This design was run with a modified .lib file in place of the original IHP SG13G2 PDK's. Gate delays, capacitances and power were changed (see the excerpt below), so these are not the results of the original IHP SG13G2. The PDK's .lef, .gds and wire RC files are unchanged.

<file path="src/rtl/alu_share_arb.sv">
// Two-requester arbiter for one shared 32-bit ALU, registered on both sides.
// Each requester has a valid/ready request channel and a one-entry response buffer.
module alu_share_arb #(
  parameter int PRIO_FIXED = 0
) (
  input  logic        clk,
  input  logic        clrn,
  input  logic        req0_valid,
  output logic        req0_ready,
  input  logic [31:0] req0_a,
  input  logic [31:0] req0_b,
  input  logic [3:0]  req0_aluc,
  output logic        rsp0_valid,
  input  logic        rsp0_ready,
  output logic [31:0] rsp0_r,
  output logic        rsp0_z,
  output logic        rsp0_v,
  input  logic        req1_valid,
  output logic        req1_ready,
  input  logic [31:0] req1_a,
  input  logic [31:0] req1_b,
  input  logic [3:0]  req1_aluc,
  output logic        rsp1_valid,
  input  logic        rsp1_ready,
  output logic [31:0] rsp1_r,
  output logic        rsp1_z,
  output logic        rsp1_v,
  output logic [31:0] alu_a,
  output logic [31:0] alu_b,
  output logic [3:0]  alu_aluc,
  input  logic [31:0] alu_r,
  input  logic        alu_z,
  input  logic        alu_v,
  output logic        busy
);

  localparam logic [0:0] ST_IDLE = 1'b0;
  localparam logic [0:0] ST_EXEC = 1'b1;

  logic [0:0]  state_r;
  logic        last_grant_r;
  logic        owner_r;
  logic [31:0] op_a_r;
  logic [31:0] op_b_r;
  logic [3:0]  op_aluc_r;
  logic        rsp0_valid_r;
  logic [31:0] rsp0_res_r;
  logic        rsp0_z_r;
  logic        rsp0_v_r;
  logic        rsp1_valid_r;
  logic [31:0] rsp1_res_r;
  logic        rsp1_z_r;
  logic        rsp1_v_r;
  logic        elig0_s;
  logic        elig1_s;
  logic        grant0_s;
  logic        grant1_s;

  // A requester still holding an unconsumed result cannot be granted.
  assign elig0_s = req0_valid & ~rsp0_valid_r;
  assign elig1_s = req1_valid & ~rsp1_valid_r;

  // Winner selection; last_grant_r=1 means requester 1 won last, so 0 wins the tie.
  always_comb begin
    grant0_s = 1'b0;
    grant1_s = 1'b0;
    if ((state_r == ST_IDLE) && clrn) begin
      if (elig0_s && elig1_s) begin
        if ((PRIO_FIXED != 0) || last_grant_r) begin
          grant0_s = 1'b1;
        end else begin
          grant1_s = 1'b1;
        end
      end else begin
        grant0_s = elig0_s;
        grant1_s = elig1_s;
      end
    end else begin
      grant0_s = 1'b0;
      grant1_s = 1'b0;
    end
  end

  // Control FSM and operand register feeding the ALU.
  always_ff @(posedge clk or negedge clrn) begin
    if (!clrn) begin
      state_r      <= ST_IDLE;
      last_grant_r <= 1'b1;
      owner_r      <= 1'b0;
      op_a_r       <= 32'h0000_0000;
      op_b_r       <= 32'h0000_0000;
      op_aluc_r    <= 4'b0000;
    end else begin
      case (state_r)
        ST_IDLE: begin
          if (grant0_s || grant1_s) begin
            op_a_r       <= grant1_s ? req1_a : req0_a;
            op_b_r       <= grant1_s ? req1_b : req0_b;
            op_aluc_r    <= grant1_s ? req1_aluc : req0_aluc;
            owner_r      <= grant1_s;
            last_grant_r <= grant1_s;
            state_r      <= ST_EXEC;
          end
        end
        ST_EXEC: state_r <= ST_IDLE;
        default: state_r <= ST_IDLE;
      endcase
    end
  end

  // Response buffers: an EXEC fills only its owner's buffer; a handshake drains it.
  always_ff @(posedge clk or negedge clrn) begin
    if (!clrn) begin
      rsp0_valid_r <= 1'b0;
      rsp0_res_r   <= 32'h0000_0000;
      rsp0_z_r     <= 1'b0;
      rsp0_v_r     <= 1'b0;
      rsp1_valid_r <= 1'b0;
      rsp1_res_r   <= 32'h0000_0000;
      rsp1_z_r     <= 1'b0;
      rsp1_v_r     <= 1'b0;
    end else begin
      if ((state_r == ST_EXEC) && !owner_r) begin
        rsp0_valid_r <= 1'b1;
        rsp0_res_r   <= alu_r;
        rsp0_z_r     <= alu_z;
        rsp0_v_r     <= alu_v;
      end else if (rsp0_ready && rsp0_valid_r) begin
        rsp0_valid_r <= 1'b0;
      end
      if ((state_r == ST_EXEC) && owner_r) begin
        rsp1_valid_r <= 1'b1;
        rsp1_res_r   <= alu_r;
        rsp1_z_r     <= alu_z;
        rsp1_v_r     <= alu_v;
      end else if (rsp1_ready && rsp1_valid_r) begin
        rsp1_valid_r <= 1'b0;
      end
    end
  end

  assign req0_ready = grant0_s;
  assign req1_ready = grant1_s;
  assign rsp0_valid = rsp0_valid_r;
  assign rsp0_r     = rsp0_res_r;
  assign rsp0_z     = rsp0_z_r;
  assign rsp0_v     = rsp0_v_r;
  assign rsp1_valid = rsp1_valid_r;
  assign rsp1_r     = rsp1_res_r;
  assign rsp1_z     = rsp1_z_r;
  assign rsp1_v     = rsp1_v_r;
  assign alu_a      = op_a_r;
  assign alu_b      = op_b_r;
  assign alu_aluc   = op_aluc_r;
  assign busy       = (state_r == ST_EXEC);

endmodule

</file>
<file path="config.mk">
export PLATFORM = ihp-sg13g2
export DESIGN_NAME = alu_share_arb
export DESIGN_NICKNAME = d
export VERILOG_FILES = /design/src/rtl/alu_share_arb.sv
export SDC_FILE = /design/constraint.sdc
export NUM_CORES = 1
export LEC_CHECK = 0
export ABC_AREA = 0
export BUFFER_PORTS_ARGS = -buffer_cell sg13g2_buf_2
export CAP_MARGIN = 20
export CORE_MARGIN = 24
export CORE_UTILIZATION = 30
export DETAILED_ROUTE_END_ITERATION = 12
export LIB_FILES = /design/modified/sg13g2_stdcell_typ_1p20V_25C.lib
export PLACE_DENSITY = 0.59
export RECOVER_POWER = 100
export SYNTH_ARGS = -nofsm -noshare
export SYNTH_HDL_FRONTEND = slang
export SYNTH_SLANG_ARGS = --single-unit
</file>
<file path="constraint.sdc">
create_clock -name clk -period 4.6 [get_ports clk]
set_input_delay 0.46 -clock clk [delete_from_list [all_inputs] [get_ports clk]]
set_output_delay 0.46 -clock clk [all_outputs]
set_load 0.02 [all_outputs]
</file>
<file path="ihp-sg13g2_excerpts/config.mk">
# Some lines of ihp-sg13g2/config.mk
# The design's config.mk overrides what is set with ?=.
export DONT_USE_CELLS += \
sg13g2_lgcp_1 \
sg13g2_sighold \
sg13g2_slgcp_1 \
sg13g2_dfrbp_2
export CORE_MARGIN ?= 17.5
export PLACE_DENSITY ?= 0.65
export MIN_ROUTING_LAYER    ?= Metal2
export MAX_ROUTING_LAYER    ?= Metal5
</file>
<file path="ihp-sg13g2_excerpts/tech.lef">
# Some lines of ihp-sg13g2/lef/sg13g2_tech.lef
LAYER Metal2
  TYPE ROUTING ;
  DIRECTION VERTICAL ;
  PITCH 0.48 ;
  WIDTH 0.20 ;
END Metal2
LAYER Metal3
  TYPE ROUTING ;
  DIRECTION HORIZONTAL ;
  PITCH 0.42 ;
  WIDTH 0.20 ;
END Metal3
LAYER Metal4
  TYPE ROUTING ;
  DIRECTION VERTICAL ;
  PITCH 0.48 ;
  WIDTH 0.20 ;
END Metal4
LAYER Metal5
  TYPE ROUTING ;
  DIRECTION HORIZONTAL ;
  PITCH 0.42 ;
  WIDTH 0.20 ;
END Metal5
# Some lines of ihp-sg13g2/lef/sg13g2_stdcell.lef
SITE CoreSite
  CLASS CORE ;
  SIZE 0.48 BY 3.78 ;
END CoreSite
</file>
<file path="ihp-sg13g2_excerpts/setRC.tcl">
# Some lines of ihp-sg13g2/setRC.tcl
# Resistance in kohm and capacitance in pF, per um of wire. Final timing uses extracted values instead.
set_layer_rc -layer Metal2 -resistance 2.53519E-03 -capacitance 1.69121E-04
set_layer_rc -layer Metal3 -resistance 1.54329E-03 -capacitance 1.82832E-04
set_layer_rc -layer Metal4 -resistance 6.31424E-04 -capacitance 1.66454E-04
set_layer_rc -layer Metal5 -resistance 6.84051E-04 -capacitance 8.57431E-05
set_wire_rc -signal -resistance 2.07259E-03 -capacitance 1.73072E-04
set_wire_rc -clock -resistance 2.48603E-03 -capacitance 1.44812E-04
</file>
<file path="ihp-sg13g2_excerpts/modified/cells.lib">
/* Modified .lib (not the original IHP SG13G2 values) */
/* Excerpt of the modified library that the flow read. It holds, for a selection of cell families,
   the type with the most total area after synthesis (run 1). Some cells of the worst setup path
   after synthesis (run 1) are included. Some of that path's arcs have their delay table, with only
   the index points near the path's slews and loads. The other tables are samples, cut to their
   first index points. Other cells, attributes and tables are omitted. */
/* /design/modified/sg13g2_stdcell_typ_1p20V_25C.lib (modified) */
library (sg13g2_stdcell_typ_1p20V_25C) {
  delay_model : table_lookup;
  capacitive_load_unit (1,pf);
  leakage_power_unit : "1pW";
  time_unit : "1ns";
  voltage_unit : "1V";
  input_threshold_pct_fall : 50;
  input_threshold_pct_rise : 50;
  nom_voltage : 1.2;
  output_threshold_pct_fall : 50;
  output_threshold_pct_rise : 50;
  slew_lower_threshold_pct_fall : 20;
  slew_lower_threshold_pct_rise : 20;
  slew_upper_threshold_pct_fall : 80;
  slew_upper_threshold_pct_rise : 80;
  power_lut_template (POWER_7x7ds1) {
    variable_1 : input_transition_time;
    variable_2 : total_output_net_capacitance;
  }
  lu_table_template (TIMING_DELAY_7x7ds1) {
    variable_1 : input_net_transition;
    variable_2 : total_output_net_capacitance;
  }
  power_lut_template (passive_POWER_7x1ds1) {
    variable_1 : input_transition_time;
  }
  cell (sg13g2_a221oi_1) {
    area : 14.5152;
    cell_leakage_power : 203.634;
    pin (Y) {
      direction : "output";
      function : "!((A1*A2)+(B1*B2)+C1)";
      timing () {
        related_pin : "A1";
        timing_sense : negative_unate;
        timing_type : combinational;
        cell_rise (TIMING_DELAY_7x7ds1) {
          index_1 ("0.0186, 0.0966, 0.174");
          index_2 ("0.001, 0.0234");
          values ( \
            "0.120673, 0.347305", \
            "0.152705, 0.381714", \
            "0.174936, 0.407651" \
          );
        }
      }
      internal_power () {
        related_pin : "C1";
        rise_power (POWER_7x7ds1) {
          index_1 ("0.0186, 0.0966");
          index_2 ("0.001, 0.0234, 0.039");
          values ( \
            "0.00497023, 0.00538696, 0.00538834", \
            "0.00477914, 0.00506823, 0.00511436" \
          );
        }
      }
    }
    pin (A1) {
      direction : "input";
      capacitance : 0.00299622;
      rise_capacitance : 0.00297066;
      fall_capacitance : 0.00302177;
    }
    pin (A2) {
      direction : "input";
      capacitance : 0.00303249;
      rise_capacitance : 0.00308127;
      fall_capacitance : 0.00298373;
    }
    pin (B1) {
      direction : "input";
      capacitance : 0.00295378;
      rise_capacitance : 0.00294537;
      fall_capacitance : 0.00296218;
    }
    pin (B2) {
      direction : "input";
      capacitance : 0.0030508;
      rise_capacitance : 0.0031161;
      fall_capacitance : 0.0029855;
    }
    pin (C1) {
      direction : "input";
      capacitance : 0.00288446;
      rise_capacitance : 0.0029627;
      fall_capacitance : 0.00280621;
    }
  }
  cell (sg13g2_and2_1) {
    area : 9.072;
    cell_leakage_power : 192.654;
    pin (X) {
      direction : "output";
      function : "(A*B)";
      timing () {
        related_pin : "B";
        timing_sense : positive_unate;
        timing_type : combinational;
        cell_rise (TIMING_DELAY_7x7ds1) {
          index_1 ("0.0186, 0.0966");
          index_2 ("0.001, 0.0234");
          values ( \
            "0.116218, 0.229119", \
            "0.166922, 0.281119" \
          );
        }
      }
    }
    pin (A) {
      direction : "input";
      capacitance : 0.00292394;
      rise_capacitance : 0.00292603;
      fall_capacitance : 0.00292185;
    }
    pin (B) {
      direction : "input";
      capacitance : 0.00291654;
      rise_capacitance : 0.00297792;
      fall_capacitance : 0.00285515;
    }
  }
  cell (sg13g2_buf_1) {
    area : 7.2576;
    cell_leakage_power : 131.277;
    pin (X) {
      direction : "output";
      function : "A";
    }
    pin (A) {
      direction : "input";
      capacitance : 0.00226339;
      rise_capacitance : 0.00229273;
      fall_capacitance : 0.00223405;
    }
  }
  cell (sg13g2_buf_2) {
    area : 9.072;
    pin (X) {
      direction : "output";
      function : "A";
      timing () {
        related_pin : "A";
        timing_sense : positive_unate;
        timing_type : combinational;
        cell_rise (TIMING_DELAY_7x7ds1) {
          index_1 ("0.0186, 0.0966");
          index_2 ("0.001, 0.0468");
          values ( \
            "0.0947554, 0.213281", \
            "0.158029, 0.278382" \
          );
        }
      }
    }
    pin (A) {
      direction : "input";
      capacitance : 0.00261926;
      rise_capacitance : 0.002663;
      fall_capacitance : 0.00257552;
    }
  }
  cell (sg13g2_buf_4) {
    area : 14.5152;
    pin (X) {
      direction : "output";
      function : "A";
      timing () {
        related_pin : "A";
        timing_sense : positive_unate;
        timing_type : combinational;
        cell_rise (TIMING_DELAY_7x7ds1) {
          index_1 ("0.0186, 0.0966");
          index_2 ("0.001, 0.0936");
          values ( \
            "0.119758, 0.247538", \
            "0.19023, 0.320008" \
          );
        }
      }
    }
    pin (A) {
      direction : "input";
      capacitance : 0.00370215;
      rise_capacitance : 0.0038592;
      fall_capacitance : 0.00354511;
    }
  }
  cell (sg13g2_buf_8) {
    area : 23.5872;
    pin (X) {
      direction : "output";
      function : "A";
      timing () {
        related_pin : "A";
        timing_sense : positive_unate;
        timing_type : combinational;
        cell_rise (TIMING_DELAY_7x7ds1) {
          index_1 ("0.0186, 0.0966");
          index_2 ("0.001, 0.1872, 0.312");
          values ( \
            "0.094421, 0.217522, 0.291657", \
            "0.158317, 0.283405, 0.357288" \
          );
        }
      }
    }
    pin (A) {
      direction : "input";
      capacitance : 0.00856578;
      rise_capacitance : 0.00870885;
      fall_capacitance : 0.00842272;
    }
  }
  cell (sg13g2_dfrbpq_1) {
    area : 48.9888;
    cell_leakage_power : 418.623;
    pin (Q) {
      direction : "output";
      function : "IQ";
      timing () {
        related_pin : "CLK";
        timing_sense : non_unate;
        timing_type : rising_edge;
        cell_rise (TIMING_DELAY_7x7ds1) {
          index_1 ("0.0186, 0.0966");
          index_2 ("0.001, 0.0234, 0.039");
          values ( \
            "0.206332, 0.292454, 0.349631", \
            "0.255926, 0.342807, 0.400137" \
          );
        }
      }
    }
    pin (CLK) {
      direction : "input";
      capacitance : 0.00296356;
      rise_capacitance : 0.0031772;
      fall_capacitance : 0.0027143;
      internal_power () {
        rise_power (passive_POWER_7x1ds1) {
          index_1 ("0.0186, 0.0966");
          values ( \
            "0.0114887, 0.0110869" \
          );
        }
      }
    }
    pin (D) {
      direction : "input";
      capacitance : 0.00151899;
      rise_capacitance : 0.0015082;
      fall_capacitance : 0.0015298;
    }
    pin (RESET_B) {
      direction : "input";
      capacitance : 0.00544273;
      rise_capacitance : 0.00545335;
      fall_capacitance : 0.00543387;
    }
    ff (IQ,IQN) {
      clear : "RESET_B'";
      clocked_on : "CLK";
      next_state : "D";
    }
  }
  cell (sg13g2_inv_1) {
    area : 5.4432;
    cell_leakage_power : 110.886;
    pin (Y) {
      direction : "output";
      function : "!(A)";
      timing () {
        related_pin : "A";
        timing_sense : negative_unate;
        timing_type : combinational;
        cell_rise (TIMING_DELAY_7x7ds1) {
          index_1 ("0.0186, 0.0966");
          index_2 ("0.001, 0.0234, 0.039");
          values ( \
            "0.0337261, 0.139231, 0.210145", \
            "0.0653268, 0.208902, 0.282641" \
          );
        }
      }
    }
    pin (A) {
      direction : "input";
      capacitance : 0.00361299;
      rise_capacitance : 0.00367819;
      fall_capacitance : 0.00354779;
    }
  }
  cell (sg13g2_mux2_1) {
    area : 18.144;
    cell_leakage_power : 246.339;
    pin (X) {
      direction : "output";
      function : "(!S*A0)+(S*A1)";
      timing () {
        related_pin : "A0";
        timing_sense : positive_unate;
        timing_type : combinational;
        cell_rise (TIMING_DELAY_7x7ds1) {
          index_1 ("0.0186, 0.0966");
          index_2 ("0.001, 0.0234");
          values ( \
            "0.105757, 0.200291", \
            "0.153296, 0.248276" \
          );
        }
      }
      internal_power () {
        related_pin : "S";
        rise_power (POWER_7x7ds1) {
          index_1 ("0.0186, 0.0966");
          index_2 ("0.001, 0.0234, 0.039");
          values ( \
            "0.0112552, 0.0117271, 0.0117612", \
            "0.0111419, 0.0115899, 0.0116624" \
          );
        }
      }
    }
    pin (A0) {
      direction : "input";
      capacitance : 0.00361472;
      rise_capacitance : 0.00366991;
      fall_capacitance : 0.0035595;
    }
    pin (A1) {
      direction : "input";
      capacitance : 0.00374999;
      rise_capacitance : 0.00380497;
      fall_capacitance : 0.00369502;
    }
    pin (S) {
      direction : "input";
      capacitance : 0.0065654;
      rise_capacitance : 0.00662557;
      fall_capacitance : 0.00650524;
    }
  }
  cell (sg13g2_nand2b_2) {
    area : 14.5152;
    cell_leakage_power : 199.613;
    pin (Y) {
      direction : "output";
      function : "!(!A_N*B)";
      timing () {
        related_pin : "B";
        timing_sense : negative_unate;
        timing_type : combinational;
        cell_rise (TIMING_DELAY_7x7ds1) {
          index_1 ("0.0186, 0.0966");
          index_2 ("0.001, 0.0468");
          values ( \
            "0.0224703, 0.0960257", \
            "0.0429196, 0.143448" \
          );
        }
      }
    }
    pin (A_N) {
      direction : "input";
      capacitance : 0.00336551;
      rise_capacitance : 0.0034151;
      fall_capacitance : 0.00331594;
    }
    pin (B) {
      direction : "input";
      capacitance : 0.00859196;
      rise_capacitance : 0.00873382;
      fall_capacitance : 0.0084501;
    }
  }
  cell (sg13g2_nor4_1) {
    area : 10.8864;
    cell_leakage_power : 161.614;
    pin (Y) {
      direction : "output";
      function : "!(A+B+C+D)";
      timing () {
        related_pin : "A";
        timing_sense : negative_unate;
        timing_type : combinational;
        cell_rise (TIMING_DELAY_7x7ds1) {
          index_1 ("0.0186, 0.0966, 0.174");
          index_2 ("0.001, 0.0234, 0.039");
          values ( \
            "0.221312, 0.73077, 1.081", \
            "0.269618, 0.780565, 1.13168", \
            "0.301803, 0.817446, 1.16926" \
          );
        }
      }
    }
    pin (A) {
      direction : "input";
      capacitance : 0.00370357;
      rise_capacitance : 0.00366098;
      fall_capacitance : 0.00374615;
    }
    pin (B) {
      direction : "input";
      capacitance : 0.00372372;
      rise_capacitance : 0.0037124;
      fall_capacitance : 0.00373503;
    }
    pin (C) {
      direction : "input";
      capacitance : 0.00368569;
      rise_capacitance : 0.00370285;
      fall_capacitance : 0.00366852;
    }
    pin (D) {
      direction : "input";
      capacitance : 0.00351241;
      rise_capacitance : 0.00362633;
      fall_capacitance : 0.00339851;
    }
  }
  cell (sg13g2_o21ai_1) {
    area : 9.072;
    cell_leakage_power : 130.439;
    pin (Y) {
      direction : "output";
      function : "!((A1+A2)*B1)";
      timing () {
        related_pin : "A1";
        timing_sense : negative_unate;
        timing_type : combinational;
        cell_rise (TIMING_DELAY_7x7ds1) {
          index_1 ("0.0186, 0.0966, 0.174");
          index_2 ("0.001, 0.0234");
          values ( \
            "0.0808782, 0.270589", \
            "0.115371, 0.309799", \
            "0.1378, 0.343356" \
          );
        }
      }
    }
    pin (A1) {
      direction : "input";
      capacitance : 0.003911;
      rise_capacitance : 0.00401845;
      fall_capacitance : 0.00380355;
    }
    pin (A2) {
      direction : "input";
      capacitance : 0.0038751;
      rise_capacitance : 0.00409195;
      fall_capacitance : 0.00365825;
    }
    pin (B1) {
      direction : "input";
      capacitance : 0.00372317;
      rise_capacitance : 0.00382756;
      fall_capacitance : 0.00361878;
    }
  }
  cell (sg13g2_or2_1) {
    area : 9.072;
    cell_leakage_power : 132.129;
    pin (X) {
      direction : "output";
      function : "(A+B)";
      timing () {
        related_pin : "B";
        timing_sense : positive_unate;
        timing_type : combinational;
        cell_rise (TIMING_DELAY_7x7ds1) {
          index_1 ("0.0186, 0.0966");
          index_2 ("0.001, 0.0234, 0.039");
          values ( \
            "0.0548002, 0.123707, 0.169198", \
            "0.0906828, 0.160321, 0.205967" \
          );
        }
      }
    }
    pin (A) {
      direction : "input";
      capacitance : 0.00251812;
      rise_capacitance : 0.00250849;
      fall_capacitance : 0.00252775;
    }
    pin (B) {
      direction : "input";
      capacitance : 0.00234306;
      rise_capacitance : 0.00239594;
      fall_capacitance : 0.00229018;
    }
  }
}
</file>
(results with the modified .lib)
== Word-level counts from Yosys, hierarchy flattened ==
Index checks and enable logic that the tools add are counted.

* Muxes and demuxes: 15
* Bitwise logic cells: 5
* Reduce and logical (&&, ||, !) cells: 11

{| class="wikitable"
|+ Operator list
! operator !! count
|-
| $mux 32 || 2
|-
| $mux 1 || 11
|-
| $logic_and 1x1->1 || 6
|-
| $mux 4 || 1
|-
| $reduce_bool 2->1 || 2
|-
| $not 1->1 || 3
|-
| $and 1x1->1 || 2
|-
| $pmux 1 s2 || 1
|-
| $reduce_and 2->1 || 1
|-
| $logic_not 1->1 || 1
|-
| $logic_or 1x1->1 || 1
|}

* Register bits: 141
* Bits of input ports: 176
* Output and inout bits: 141
* Logic and storage cells: 45

== Depth between registers and ports, before layout ==
Gate-level depths: netlist (run 1).

* Word-level depth: 8
* Mapped depth: 8
* Depth with buffers taken out: 4

== Least setup slack after synthesis (run 1) ==
OpenSTA, ideal clock, no wires.

* Path type: input to output
* From: input req0_valid
* To: output req1_ready
* Data arrival time: 1.518 ns
* Required time: 4.140 ns
* Path slack: 2.622 ns
* Stages on the path: 7
* Buffers on the path: 4
* Cells stage by stage: nand2b_2 > buf_8 > or2_1 > buf_2 > buf_4 > buf_4 > and2_1

* Longest elaborated chain between the ends: 4

{| class="wikitable"
|+ RTL lines
! what !! RTL line !! text
|-
| start, declared || 8 || <nowiki>input logic req0_valid,</nowiki>
|-
| $and 1x1->1 || 60 || <nowiki>assign elig0_s = req0_valid & ~rsp0_valid_r;</nowiki>
|-
| $logic_and 1x1->1 || 68 || <nowiki>if (elig0_s && elig1_s) begin</nowiki>
|-
| $mux 1 || 68 ||
|-
| $mux 1 || 67 || <nowiki>if ((state_r == ST_IDLE) && clrn) begin</nowiki>
|-
| end, declared || 19 || <nowiki>output logic req1_ready,</nowiki>
|}

Every way passes these cells.

== Final worst setup path (run 1) ==
* From: register rsp0_valid_r (netlist: rsp0_valid)
* To: register op_a_r[25] (netlist: alu_a[25])

* Longest elaborated chain between the ends: 7
* Elaborated cells on any way between the ends: 10
* Classes of those cells: 5 x mux; 2 x bitwise; 3 x reduce/logical

{| class="wikitable"
|+ RTL lines
! what !! RTL line !! text
|-
| start, declared || 46 || <nowiki>logic rsp0_valid_r;</nowiki>
|-
| start signal, assigned || 114 || <nowiki>rsp0_valid_r <= 1'b0;</nowiki>
|-
| start signal, assigned || 124 || <nowiki>rsp0_valid_r <= 1'b1;</nowiki>
|-
| start signal, assigned || 129 || <nowiki>rsp0_valid_r <= 1'b0;</nowiki>
|-
| $not 1->1 (*) || 60 ||
|-
| $and 1x1->1 (*) || 60 ||
|-
| $logic_and 1x1->1 || 68 ||
|-
| $mux 1 || 68 ||
|-
| $mux 1 || 67 ||
|-
| $logic_or 1x1->1 || 96 || <nowiki>if (grant0_s || grant1_s) begin</nowiki>
|-
| $reduce_and 2->1 (no line) || n/a ||
|-
| end signal, assigned || 97 || <nowiki>op_a_r <= grant1_s ? req1_a : req0_a;</nowiki>
|-
| end, declared || 43 || <nowiki>logic [31:0] op_a_r;</nowiki>
|}

Mark *: on every way between the ends. The rest lies on a longest branch, timed or not.
A chain may end at the register's enable or synchronous reset.

== Cells and area after synthesis (run 1), for the excerpt's cell types ==
{| class="wikitable"
|+ Instances and area
! library cell !! count !! area of all instances (sq um)
|-
| dfrbpq_1 || 141 || 6,907.4
|-
| mux2_1 || 68 || 1,233.8
|-
| a221oi_1 || 68 || 987.0
|-
| or2_1 || 70 || 635.0
|-
| nor4_1 || 48 || 522.5
|-
| buf_1 || 33 || 239.5
|-
| buf_2 || 26 || 235.9
|-
| buf_8 || 7 || 165.1
|-
| buf_4 || 9 || 130.6
|-
| nand2b_2 || 3 || 43.5
|-
| o21ai_1 || 3 || 27.2
|-
| inv_1 || 2 || 10.9
|-
| and2_1 || 1 || 9.1
|-
| other types (11) || 168 || 1,872.5
|-
| all cells || 647 || 13,020.1
|}

== Cell delays on the worst setup path before layout (run 1) ==
OpenSTA, ideal clock, no wires.

* Path type: input to output
* Arrival at the input port: 0.4600 ns

{| class="wikitable"
|+ Arc by arc
! library cell !! arc !! edge in and out !! slew at the input (ns) !! load capacitance (pF) !! cell delay (ns) !! output arrival (ns)
|-
| nand2b_2 || B to Y || fall to rise || 0.0000 || 0.0087 || 0.0289 || 0.4889
|-
| buf_8 || A to X || rise to rise || 0.0453 || 0.0299 || 0.1355 || 0.6244
|-
| or2_1 || B to X || rise to rise || 0.0498 || 0.0027 || 0.0743 || 0.6986
|-
| buf_2 || A to X || rise to rise || 0.0269 || 0.0153 || 0.1386 || 0.8372
|-
| buf_4 || A to X || rise to rise || 0.0728 || 0.0304 || 0.2097 || 1.0469
|-
| buf_4 || A to X || rise to rise || 0.0824 || 0.0295 || 0.2172 || 1.2642
|-
| and2_1 || B to X || rise to rise || 0.0816 || 0.0200 || 0.2538 || 1.5180
|}

* Data arrival time: 1.5180 ns
* Required time: 4.1400 ns
* Path slack: 2.6220 ns

(results with the modified .lib)
==> results_dict.tcl, run 1 <==
set metrics [dict create \
    finalHoldViolCount 0 \
    seqPwrFrac_pct 40.9 \
    critPathBufInv 3 \
    grt_pass1_wl_um 55000 \
    vias 6532 \
    drtAntennaViolNets 0 \
    critPathTopFamily "simple AND/OR/NAND/NOR gates" \
    rr_worst_depth 7 \
    hold_class "input port to flip-flop" \
    ys_ff_latch 141 \
    tns_ns 0 \
    relSlewSlack_pct 54.1 \
    ys.warnings.count 1 \
    r2r-end "alu_a[25]" \
    synth.avg_cell_area_um2 20.1 \
    grt_pass1_vias 7283 \
    layout.nets 1248 \
    cts_setup_buffers 0 \
    avgRoutedWirePerCell_um 35.5 \
    cts_tree "done" \
    seq_area_frac_synth_pct 53.1 \
    clkLatencyLatePin_ns 0.69 \
    cts.sinks 141 \
    path_cells "nand2b_1, buf_1, nor2_1, buf_1, buf_1, nor4_1, nor3_1" \
    portBuffers 316 \
    antenna_found_initial 0 \
    clkPwrFrac_pct 31.3 \
    die_h_um 256 \
    cts_root_buf "buf_8" \
    post-route-period-util_pct 73.0 \
    ir_worst_vdd_v 0.00491 \
    crit_top_cell "buf_1" \
    cts_max_level 5 \
    hp-start "alu_r[30]" \
    syn-num-nets 823 \
    pin_count 317 \
    max_freq_mhz 298 \
    p_sw_share_pct 25.2 \
    p_leak_nw 2580 \
    synth.distinct_cells 24 \
    dr.pass1.iters 4 \
    fin_crit_ns 3.36 \
    totalWireLength_um 38400 \
    final_common_cell "buf_1" \
    comb_power_share_pct 27.8 \
    violations "fanout limit" \
    cts_made_buffers 49 \
    drv_fanout 1 \
    path_max_fanout 8 \
    r2r_slack_ns 1.24 \
    grt_max_degree 17 \
    netlist_instances 647 \
    p_per_area_nw_per_um2 395 \
    totalPowerFinal_w 0.00676 \
    dpl.hpwl_um 31800 \
    min_to "rsp0_r[30]" \
    antenna_cells 0 \
    tap-cell-count 0 \
    via_per_inst 6.03 \
    mostFrequentLayoutCells "274 x buf_1, 175 x buf_2, 141 x dfrbpq_1, 72 x nor2_1, 70 x or2_1" \
    synth.cell_area_um2 13000 \
    setup_viol 0 \
    overflow 0 \
    critical_path_class "flip-flop to flip-flop" \
    core_area_um2 42500 \
    die_w_um 256 \
    cp.arrival_ns 3.81 \
    track_usage_pct 7.60 \
    r2r-start "rsp0_valid" \
    rsz0062_at_grt "false" \
    design.die.area_um2 65700 \
    end_kind "flip-flop" \
    drive_gt1_share_pct 22.8 \
    slowest_stage "nor2_1" \
    slew_violations 0 \
    hold_path_depth 2 \
    gp_congestion 0.614 \
    slowest_delay_ns 0.96 \
    syn2layout_area_growth_pct 31.5 \
    row_count 54 \
    drcViolationCount 0 \
    worstMarginPinSlew_ns 1.15 \
    max_cap_viol_count 0 \
    dpl_worst_slack_ns 1.41 \
    clockBufferDepth 3 \
    drt_iter0_drc 379 \
    finalClockSkew_ns 0.0196 \
    final.setup.worst_slack_ns 1.24 \
    clk_pin_slew_ns 0.05 \
    start_util_pct 30.6 \
    cell_internal_pwr_w 0.00506 \
    crit_required_ns 5.06 \
    p_switching_w 0.00170 \
    outcome "finished, violations left" \
    cp-start-kind "flip-flop" \
]
state kept, by name, summed over array words and instances, names as in the netlist, 4 cells and up:
signal	cells
alu_a	32
rsp1_r	32
alu_aluc	4
rsp0_r	32
alu_b	32
cells by family (layout without fill, tap and decap cells):
| logic type | Yosys count | count (layout) | synth area share (%) |
|---|---|---|---|
| simple gates | 286 | 286 | 22.8 |
| flops | 141 | 141 | 53.1 |
| buf+inv | 79 | 515 | 6.70 |
| compound gates | 73 | 73 | 7.97 |
| mux | 68 | 68 | 9.48 |
how the worst max path moves through the flow:
stage	startpoint	to	slack (ns)	cells after the start
final	rsp0_valid	alu_a[25]	1.24	7
after global routing	clrn	req1_ready	0.91	6
after CTS	rsp1_valid	req1_ready	1.36	5
after detailed placement	clrn	alu_a[25]	1.41	7
after global placement	clrn	alu_a[0]	1.51	6
after floorplan	req0_valid	req1_ready	2.62	7
through the flow:
stage | hold slack (ns) | instances | utilization, % | area (um^2)
final | 0.0680 | 1083 | 40.3 | 17100
after global placement | 0.417 | 1019 | 37.6 | 16000
after detailed placement | 0.419 | 1019 | 37.6 | 16000
after global routing | 0.00293 | 1083 | 40.3 | 17100
after CTS | 0.00246 | 1082 | 41.4 | 17600
after floorplan | 0.423 | 647 | - | 13000
cells in the mapped netlist:
library cell / n / share of area, %
a21oi_2: 1 / 0.11
buf_4: 9 / 1.0
nor2_1: 71 / 4.0
or2_1: 70 / 4.9
nor4_2: 20 / 3.3
mux2_1: 68 / 9.5
and2_1: 1 / 0.070
nor2_2: 1 / 0.084
inv_1: 2 / 0.084
nand2b_1: 2 / 0.14
nand2b_2: 3 / 0.33
buf_2: 26 / 1.8
nor3_1: 48 / 3.3
nand2_1: 1 / 0.056
buf_16: 2 / 0.70
dfrbpq_1: 141 / 53
a21oi_1: 1 / 0.070
a221oi_1: 68 / 7.6
o21ai_1: 3 / 0.21
buf_8: 7 / 1.3
buf_1: 33 / 1.8
nor3_2: 20 / 2.5
nor2b_1: 1 / 0.070
nor4_1: 48 / 4.0
power groups by stage:
| stage | clock [W] | sequential (W) | combinational, W |
|---|---|---|---|
| final | 0.00212 | 0.00276 | 0.00188 |
| after global routing | 0.00221 | 0.00282 | 0.00203 |
| after CTS | 0.00214 | 0.00278 | 0.00211 |
| after detailed placement | 0 | 0.00280 | 0.00211 |
| after global placement | 0 | 0.00280 | 0.00210 |
| after floorplan | 0 | 0.00308 | 0.000880 |
layout make-up:
class	instances	area [um^2]
multi-input combinational	427	5020
clock buffer	49	1500
clock inverter	13	70.8
sequential	141	6910
timing repair buffer	451	3610
inverter	2	10.9
fill	2717	25400
layer usage:
| layer | track usage (%) | up-vias | wire, um |
|---|---|---|---|
| Metal1 | - | 3371 | - |
| Metal2 | 17.1 | 3067 | 18400 |
| Metal3 | 13.6 | 94 | 19300 |
| Metal4 | 0 | 0 | 764 |
| Metal5 | 0 | - | 0 |
repair_timing:
action	in CTS	in global routing
hold buffers	1	1
hold endpoints to repair	1	1
resized for setup	0	0
No activity file was read; power rests on OpenSTA's default activity.
==> run 2: changes to the inputs <==
- clock period: 4.6 -> 3.3 ns (I/O delays scaled with it)
(results with the modified .lib)
==> run 2 against run 1 <==
The flow still finishes with violations (fanout limit). Non-clock buffer count increased by 43. Global-route usage increased by 0.29 points. Worst hold slack improved by 0.0078 ns. Combinational power increased by 43%. Sequential power grew 40%. Critical path type is now flip-flop to output pin. Largest power group unchanged.
==> results_dict.tcl, run 2 (synthesis gave the netlist of run 1 again) <==
set metrics [dict create \
    track_usage_pct 7.89 \
    cp-start-kind "flip-flop" \
    cts_tree "done" \
    cts_made_buffers 49 \
    final_common_cell "buf_1" \
    row_count 54 \
    via_per_inst 5.98 \
    max_freq_mhz 362 \
    drtAntennaViolNets 0 \
    grt_max_degree 17 \
    pin_count 317 \
    clk_pin_slew_ns 0.05 \
    rsz0062_at_grt "false" \
    fin_crit_ns 2.76 \
    clkLatencyLatePin_ns 0.70 \
    hold_class "input port to flip-flop" \
    max_cap_viol_count 0 \
    gp_congestion 0.619 \
    setup_viol 0 \
    tap-cell-count 0 \
    outcome "finished, violations left" \
    slowest_stage "buf_1" \
    tns_ns 0 \
    start_util_pct 30.6 \
    vias 6734 \
    dpl.hpwl_um 32300 \
    crit_required_ns 2.97 \
    fillers 2649 \
    antenna_cells 0 \
    final.setup.worst_slack_ns 0.535 \
    path_max_fanout 8 \
    p_leak_nw 2540 \
    drive_gt1_share_pct 22.6 \
    p_per_area_nw_per_um2 533 \
    drt_iter0_drc 411 \
    critical_path_class "flip-flop to output pin" \
    design.die.area_um2 65700 \
    cts.sinks 141 \
    drv_fanout 1 \
    overflow 0 \
    ir_worst_vdd_v 0.0111 \
    core_area_um2 42500 \
    dpl_worst_slack_ns 0.583 \
    die_h_um 256 \
    cts_setup_buffers 0 \
    antenna_found_initial 0 \
    drcViolationCount 0 \
    layout.nets 1291 \
    end_kind "output pin" \
    post-route-period-util_pct 83.8 \
    worstMarginPinSlew_ns 0.674 \
    finalClockSkew_ns 0.0120 \
    totalWireLength_um 39700 \
    cp.arrival_ns 2.43 \
    clockBufferDepth 3 \
    avgRoutedWirePerCell_um 35.2 \
    crit_top_cell "buf_1" \
    cts_root_buf "buf_8" \
    grt_pass1_vias 7415 \
    path_cells "nand2b_1, nor2_1, buf_1, and2_1, buf_1" \
    cts_max_level 5 \
    portBuffers 316 \
    slew_violations 0 \
    relSlewSlack_pct 73.1 \
    slowest_delay_ns 0.36 \
    violations "fanout limit" \
    finalHoldViolCount 0 \
    dr.pass1.iters 4 \
    grt_pass1_wl_um 57000 \
    syn2layout_area_growth_pct 37.0 \
    die_w_um 256 \
    mostFrequentLayoutCells "284 x buf_1, 174 x buf_2, 141 x dfrbpq_1, 72 x nor2_1, 70 x or2_1" \
]
-- run 2: path summary, 6_finish.rpt --
kind	endpoint	cells past startpoint	start	slack [ns]
max	req1_ready	5	busy	0.54
min	alu_b[23]	3	req1_b[23]	0.08
max reg2reg	alu_b[0]	8	busy	0.64
min reg2reg	rsp0_r[5]	1	rsp0_r[5]	0.44
max in group asynchronous	alu_b[25]	5	clrn	1.41
min in group asynchronous	rsp0_r[9]	2	clrn	0.24
-- run 2: worst max-delay path, delay by kind of cell (launching register included) --
kind | cells | cell delay [ns]
buf+inv | 2 | 0.60
flops | 1 | 0.30
simple gates | 3 | 0.85
-- run 2: cell type report --
class | instances | area, um^2 | area share (%)
Clock buffer | 49 | 1500 | 8.43
Multi-Input combinational cell | 427 | 5120 | 28.7
Timing Repair Buffer | 494 | 4230 | 23.7
Inverter | 2 | 10.9 | 0.0610
Clock inverter | 13 | 70.8 | 0.397
Sequential cell | 141 | 6910 | 38.7
-- run 2: metrics by stage --
stage | std cells | hold WS (ns) | util, % | instance area, um^2 | total power [W]
after floorplan | 647 | 0.423 | - | 13000 | 0.00553
after global placement | 1028 | 0.418 | 37.9 | 16100 | 0.00686
after detailed placement | 1028 | 0.424 | 37.9 | 16100 | 0.00688
after CTS | 1126 | 0.0336 | 43.0 | 18300 | 0.00987
after global routing | 1126 | 0.0122 | 42.0 | 17800 | 0.00990
final | 1126 | 0.0758 | 42.0 | 17800 | 0.00951
-- run 2: metal layers --
| layer | wire [um] | global-route usage, % |
|---|---|---|
| Metal2 | 19300 | 18.2 |
| Metal3 | 19600 | 13.7 |
| Metal5 | 0 | 0 |
| Metal4 | 699 | 0.126 |
-- run 2: repair_timing --
| item | in CTS | in global routing |
|---|---|---|
| hold endpoints to repair | 70 | 0 |
| hold buffers | 36 | 0 |
| resized for setup | 0 | 0 |
-- run 2: power by group --
| part | internal [W] | switching (W) |
|---|---|---|
| logic | 0.00124 | 0.00145 |
| clock network | 0.00231 | 0.000642 |
| registers | 0.00355 | 0.000319 |
| total | 0.00709 | 0.00241 |
==> run 3: changes to the inputs <==
- ABC_AREA: 0 -> 1
- PLACE_DENSITY: 0.59 -> 0.6
- clock period: 3.3 -> 2.7 ns (I/O delays scaled with it)
(results with the modified .lib)
==> run 3 against run 2 <==
The flow still finishes with violations (fanout limit). Cell count increased by 25%. Routed wire length increased by 1.5%. Critical path depth increased by 6. Global-route usage increased by 0.36 points. Utilization increased by 5.5 points. Synthesized area decreased by 3.7%. Clock skew decreased by 0.0039 ns. Clock power increased by 23%. Sequential share of layout area decreased by 3.2 points. Largest power group unchanged. Highest routed layer unchanged.
==> results_dict.tcl, run 3 <==
set metrics [dict create \
    synth_top_cell_by_area "dfrbpq_1" \
    yosys.area_share.simple_pct 13.4 \
    tap-cell-count 0 \
    cts_tree "done" \
    ys_ff_latch 141 \
    core_area_um2 41000 \
    grt_pass1_wl_um 59000 \
    antenna_cells 0 \
    clk_pin_slew_ns 0.05 \
    busiest_layer "Metal2" \
    cts_max_level 5 \
    finalHoldViolCount 0 \
    final_common_cell "buf_1" \
    tns_ns 0 \
    fin_crit_ns 2.50 \
    fillers 2385 \
    synth.cell_area_um2 12500 \
    relSlewSlack_pct 80.3 \
    dpl.cell_count 1170 \
    portBuffers 316 \
    post-route-period-util_pct 92.7 \
    dr.pass1.iters 4 \
    die_h_um 252 \
    yosysMostFrequentCell "inv_1" \
    slowest_stage "dlygate4sd3_1" \
    gp_congestion 0.619 \
    outcome "finished, violations left" \
    dpl.hpwl_um 29200 \
    seq_area_um2 6910 \
    cp.arrival_ns 3.03 \
    whs_ns 0.178 \
    fin_cells 1407 \
    hold_class "input port to async pin" \
    slew_violations 0 \
    overflow 0 \
    max_cap_viol_count 0 \
    drv_fanout 1 \
    p_leak_nw 2290 \
    track_usage_pct 8.25 \
    synth.avg_cell_area_um2 15.8 \
    antenna_found_initial 0 \
    design.die.area_um2 63800 \
    path_max_fanout 8 \
    cts.sinks 141 \
    synth_common_cells "174 x inv_1, 141 x dfrbpq_1, 141 x nand2_1, 139 x o21ai_1, 72 x nand3_1" \
    cts_root_buf "buf_8" \
    muxShareOfSynthArea_pct 0 \
    finalClockSkew_ns 0.00814 \
    synth_comb_area_leader "buffers and inverters" \
    mostFrequentLayoutCells "245 x buf_1, 187 x inv_1, 179 x buf_2, 172 x dlygate4sd3_1" \
    syn2layout_area_growth_pct 54.9 \
    ir_worst_vdd_v 0.00706 \
    clkLatencyLatePin_ns 0.69 \
    seq_area_frac_synth_pct 55.1 \
    metal2_usage_pct 18.8 \
    netlist_instances 795 \
    avgRoutedWirePerCell_um 28.6 \
    via_per_inst 5.25 \
    setup_viol 0 \
    ys.warnings.count 1 \
    crit_required_ns 3.23 \
    grt_pass1_vias 7761 \
    drt_iter0_drc 389 \
    final_area_um2 19400 \
    postPlaceCellArea_um2 15300 \
    synth.distinct_cells 16 \
    totalWireLength_um 40300 \
    cp-start-kind "flip-flop" \
    die_w_um 252 \
    cts_made_buffers 49 \
    worstMarginPinSlew_ns 0.493 \
    drcViolationCount 0 \
    synth_compound_area_share_pct 15.1 \
    drtAntennaViolNets 0 \
    rsz0062_at_grt "false" \
    path_cells "inv_4, nand2_1, inv_1, nand3_1, buf_8, inv_8, buf_8, buf_1, nand2_1, a21oi_1, dlygate4sd3_1" \
    critical_path_class "flip-flop to flip-flop" \
    grt_max_degree 17 \
    vias 7393 \
    drive_gt1_share_pct 17.1 \
    final.setup.worst_slack_ns 0.197 \
    clockBufferDepth 3 \
    dpl_worst_slack_ns 0.289 \
    p_per_area_nw_per_um2 629 \
    layout.nets 1572 \
    pin_count 317 \
    max_freq_mhz 399 \
    start_util_pct 30.6 \
    metal3_usage_pct 14.3 \
    multi_input_area_um2 3580 \
    yosysTopAreaCellShare_pct 55.1 \
    row_count 53 \
    end_kind "flip-flop" \
    metal4_usage_pct 0.269 \
    syn-num-nets 971 \
    synth_xor_area_share_pct 0 \
    violations "fanout limit" \
    slowest_delay_ns 0.66 \
    ys.flop_type "dfrbpq_1" \
    ys_top_cells_by_area "dfrbpq_1 55%, o21ai_1 10%, nand2_1 8.2%" \
]
## run 3: cell types whose count changed after synthesis, sizes merged, moves of 68 or more
cell and change:
inv +177, nand2 +140, o21ai +136, nand3 +72, nor2 -72, or2 -70, a221oi -68, mux2 -68
nor3 -68, nor4 -68
## run 3: kinds of logic (layout without fill, tap and decap cells)
| group | after synthesis | after routing |
|---|---|---|
| flops | 141 | 141 |
| buf+inv | 232 | 844 |
| simple gates | 214 | 214 |
| compound gates | 208 | 208 |
## run 3: worst paths after layout
check / from / endpoint / slack (ns) / cells after the start
hold reg to reg: rsp1_r[13] / rsp1_r[13] / 0.39 / 2
setup reg to reg: rsp1_valid / alu_a[26] / 0.20 / 11
hold / removal: clrn / busy / 0.18 / 1
setup / recovery: rsp1_valid / alu_a[26] / 0.20 / 11
max in group asynchronous: clrn / rsp1_r[15] / 0.79 / 5
min in group clk: req0_valid / busy / 0.22 / 6
## run 3: worst max-delay path: cells and delay by family, from the launching register on
kind	cells	cell delay (ns)
simple gates	3	0.34
buf+inv	7	1.61
compound gates	1	0.12
flops	1	0.28
## run 3: stage by stage
step                util, %  total power [W]
finish                 47.4           0.0122
global route           47.4           0.0128
CTS                    48.0           0.0126
detailed placement     37.3          0.00854
global placement       37.3          0.00851
floorplan                 -          0.00699
## run 3: report_power, final
part	internal (W)	total (W)	switching, W
Clock	0.00282	0.00363	0.000809
Sequential	0.00440	0.00477	0.000365
Combinational	0.00168	0.00383	0.00215
Total	0.00890	0.0122	0.00332
## run 3: layout make-up
| class | count | area share [%] |
|---|---|---|
| multi-input combinational | 422 | 18.4 |
| inverter | 179 | 5.15 |
| clock buffer | 49 | 7.74 |
| sequential | 141 | 35.5 |
| clock inverter | 13 | 0.364 |
| timing repair buffer | 603 | 32.8 |
## run 3: metal layers
metal   vias up  wire length (um)
Metal1     3812                 -
Metal2     3412             19300
Metal3      169             19800
Metal4        0              1160
Metal5        -                 0
## run 3: repair_timing
item / CTS / global route
pin swaps: 0 / 2
hold buffers: 172 / 0
gates resized for setup: 1 / 0
endpoints found under the setup margin: 1 / 11
endpoints found under the hold margin: 138 / 0
setup buffers: 0 / 3
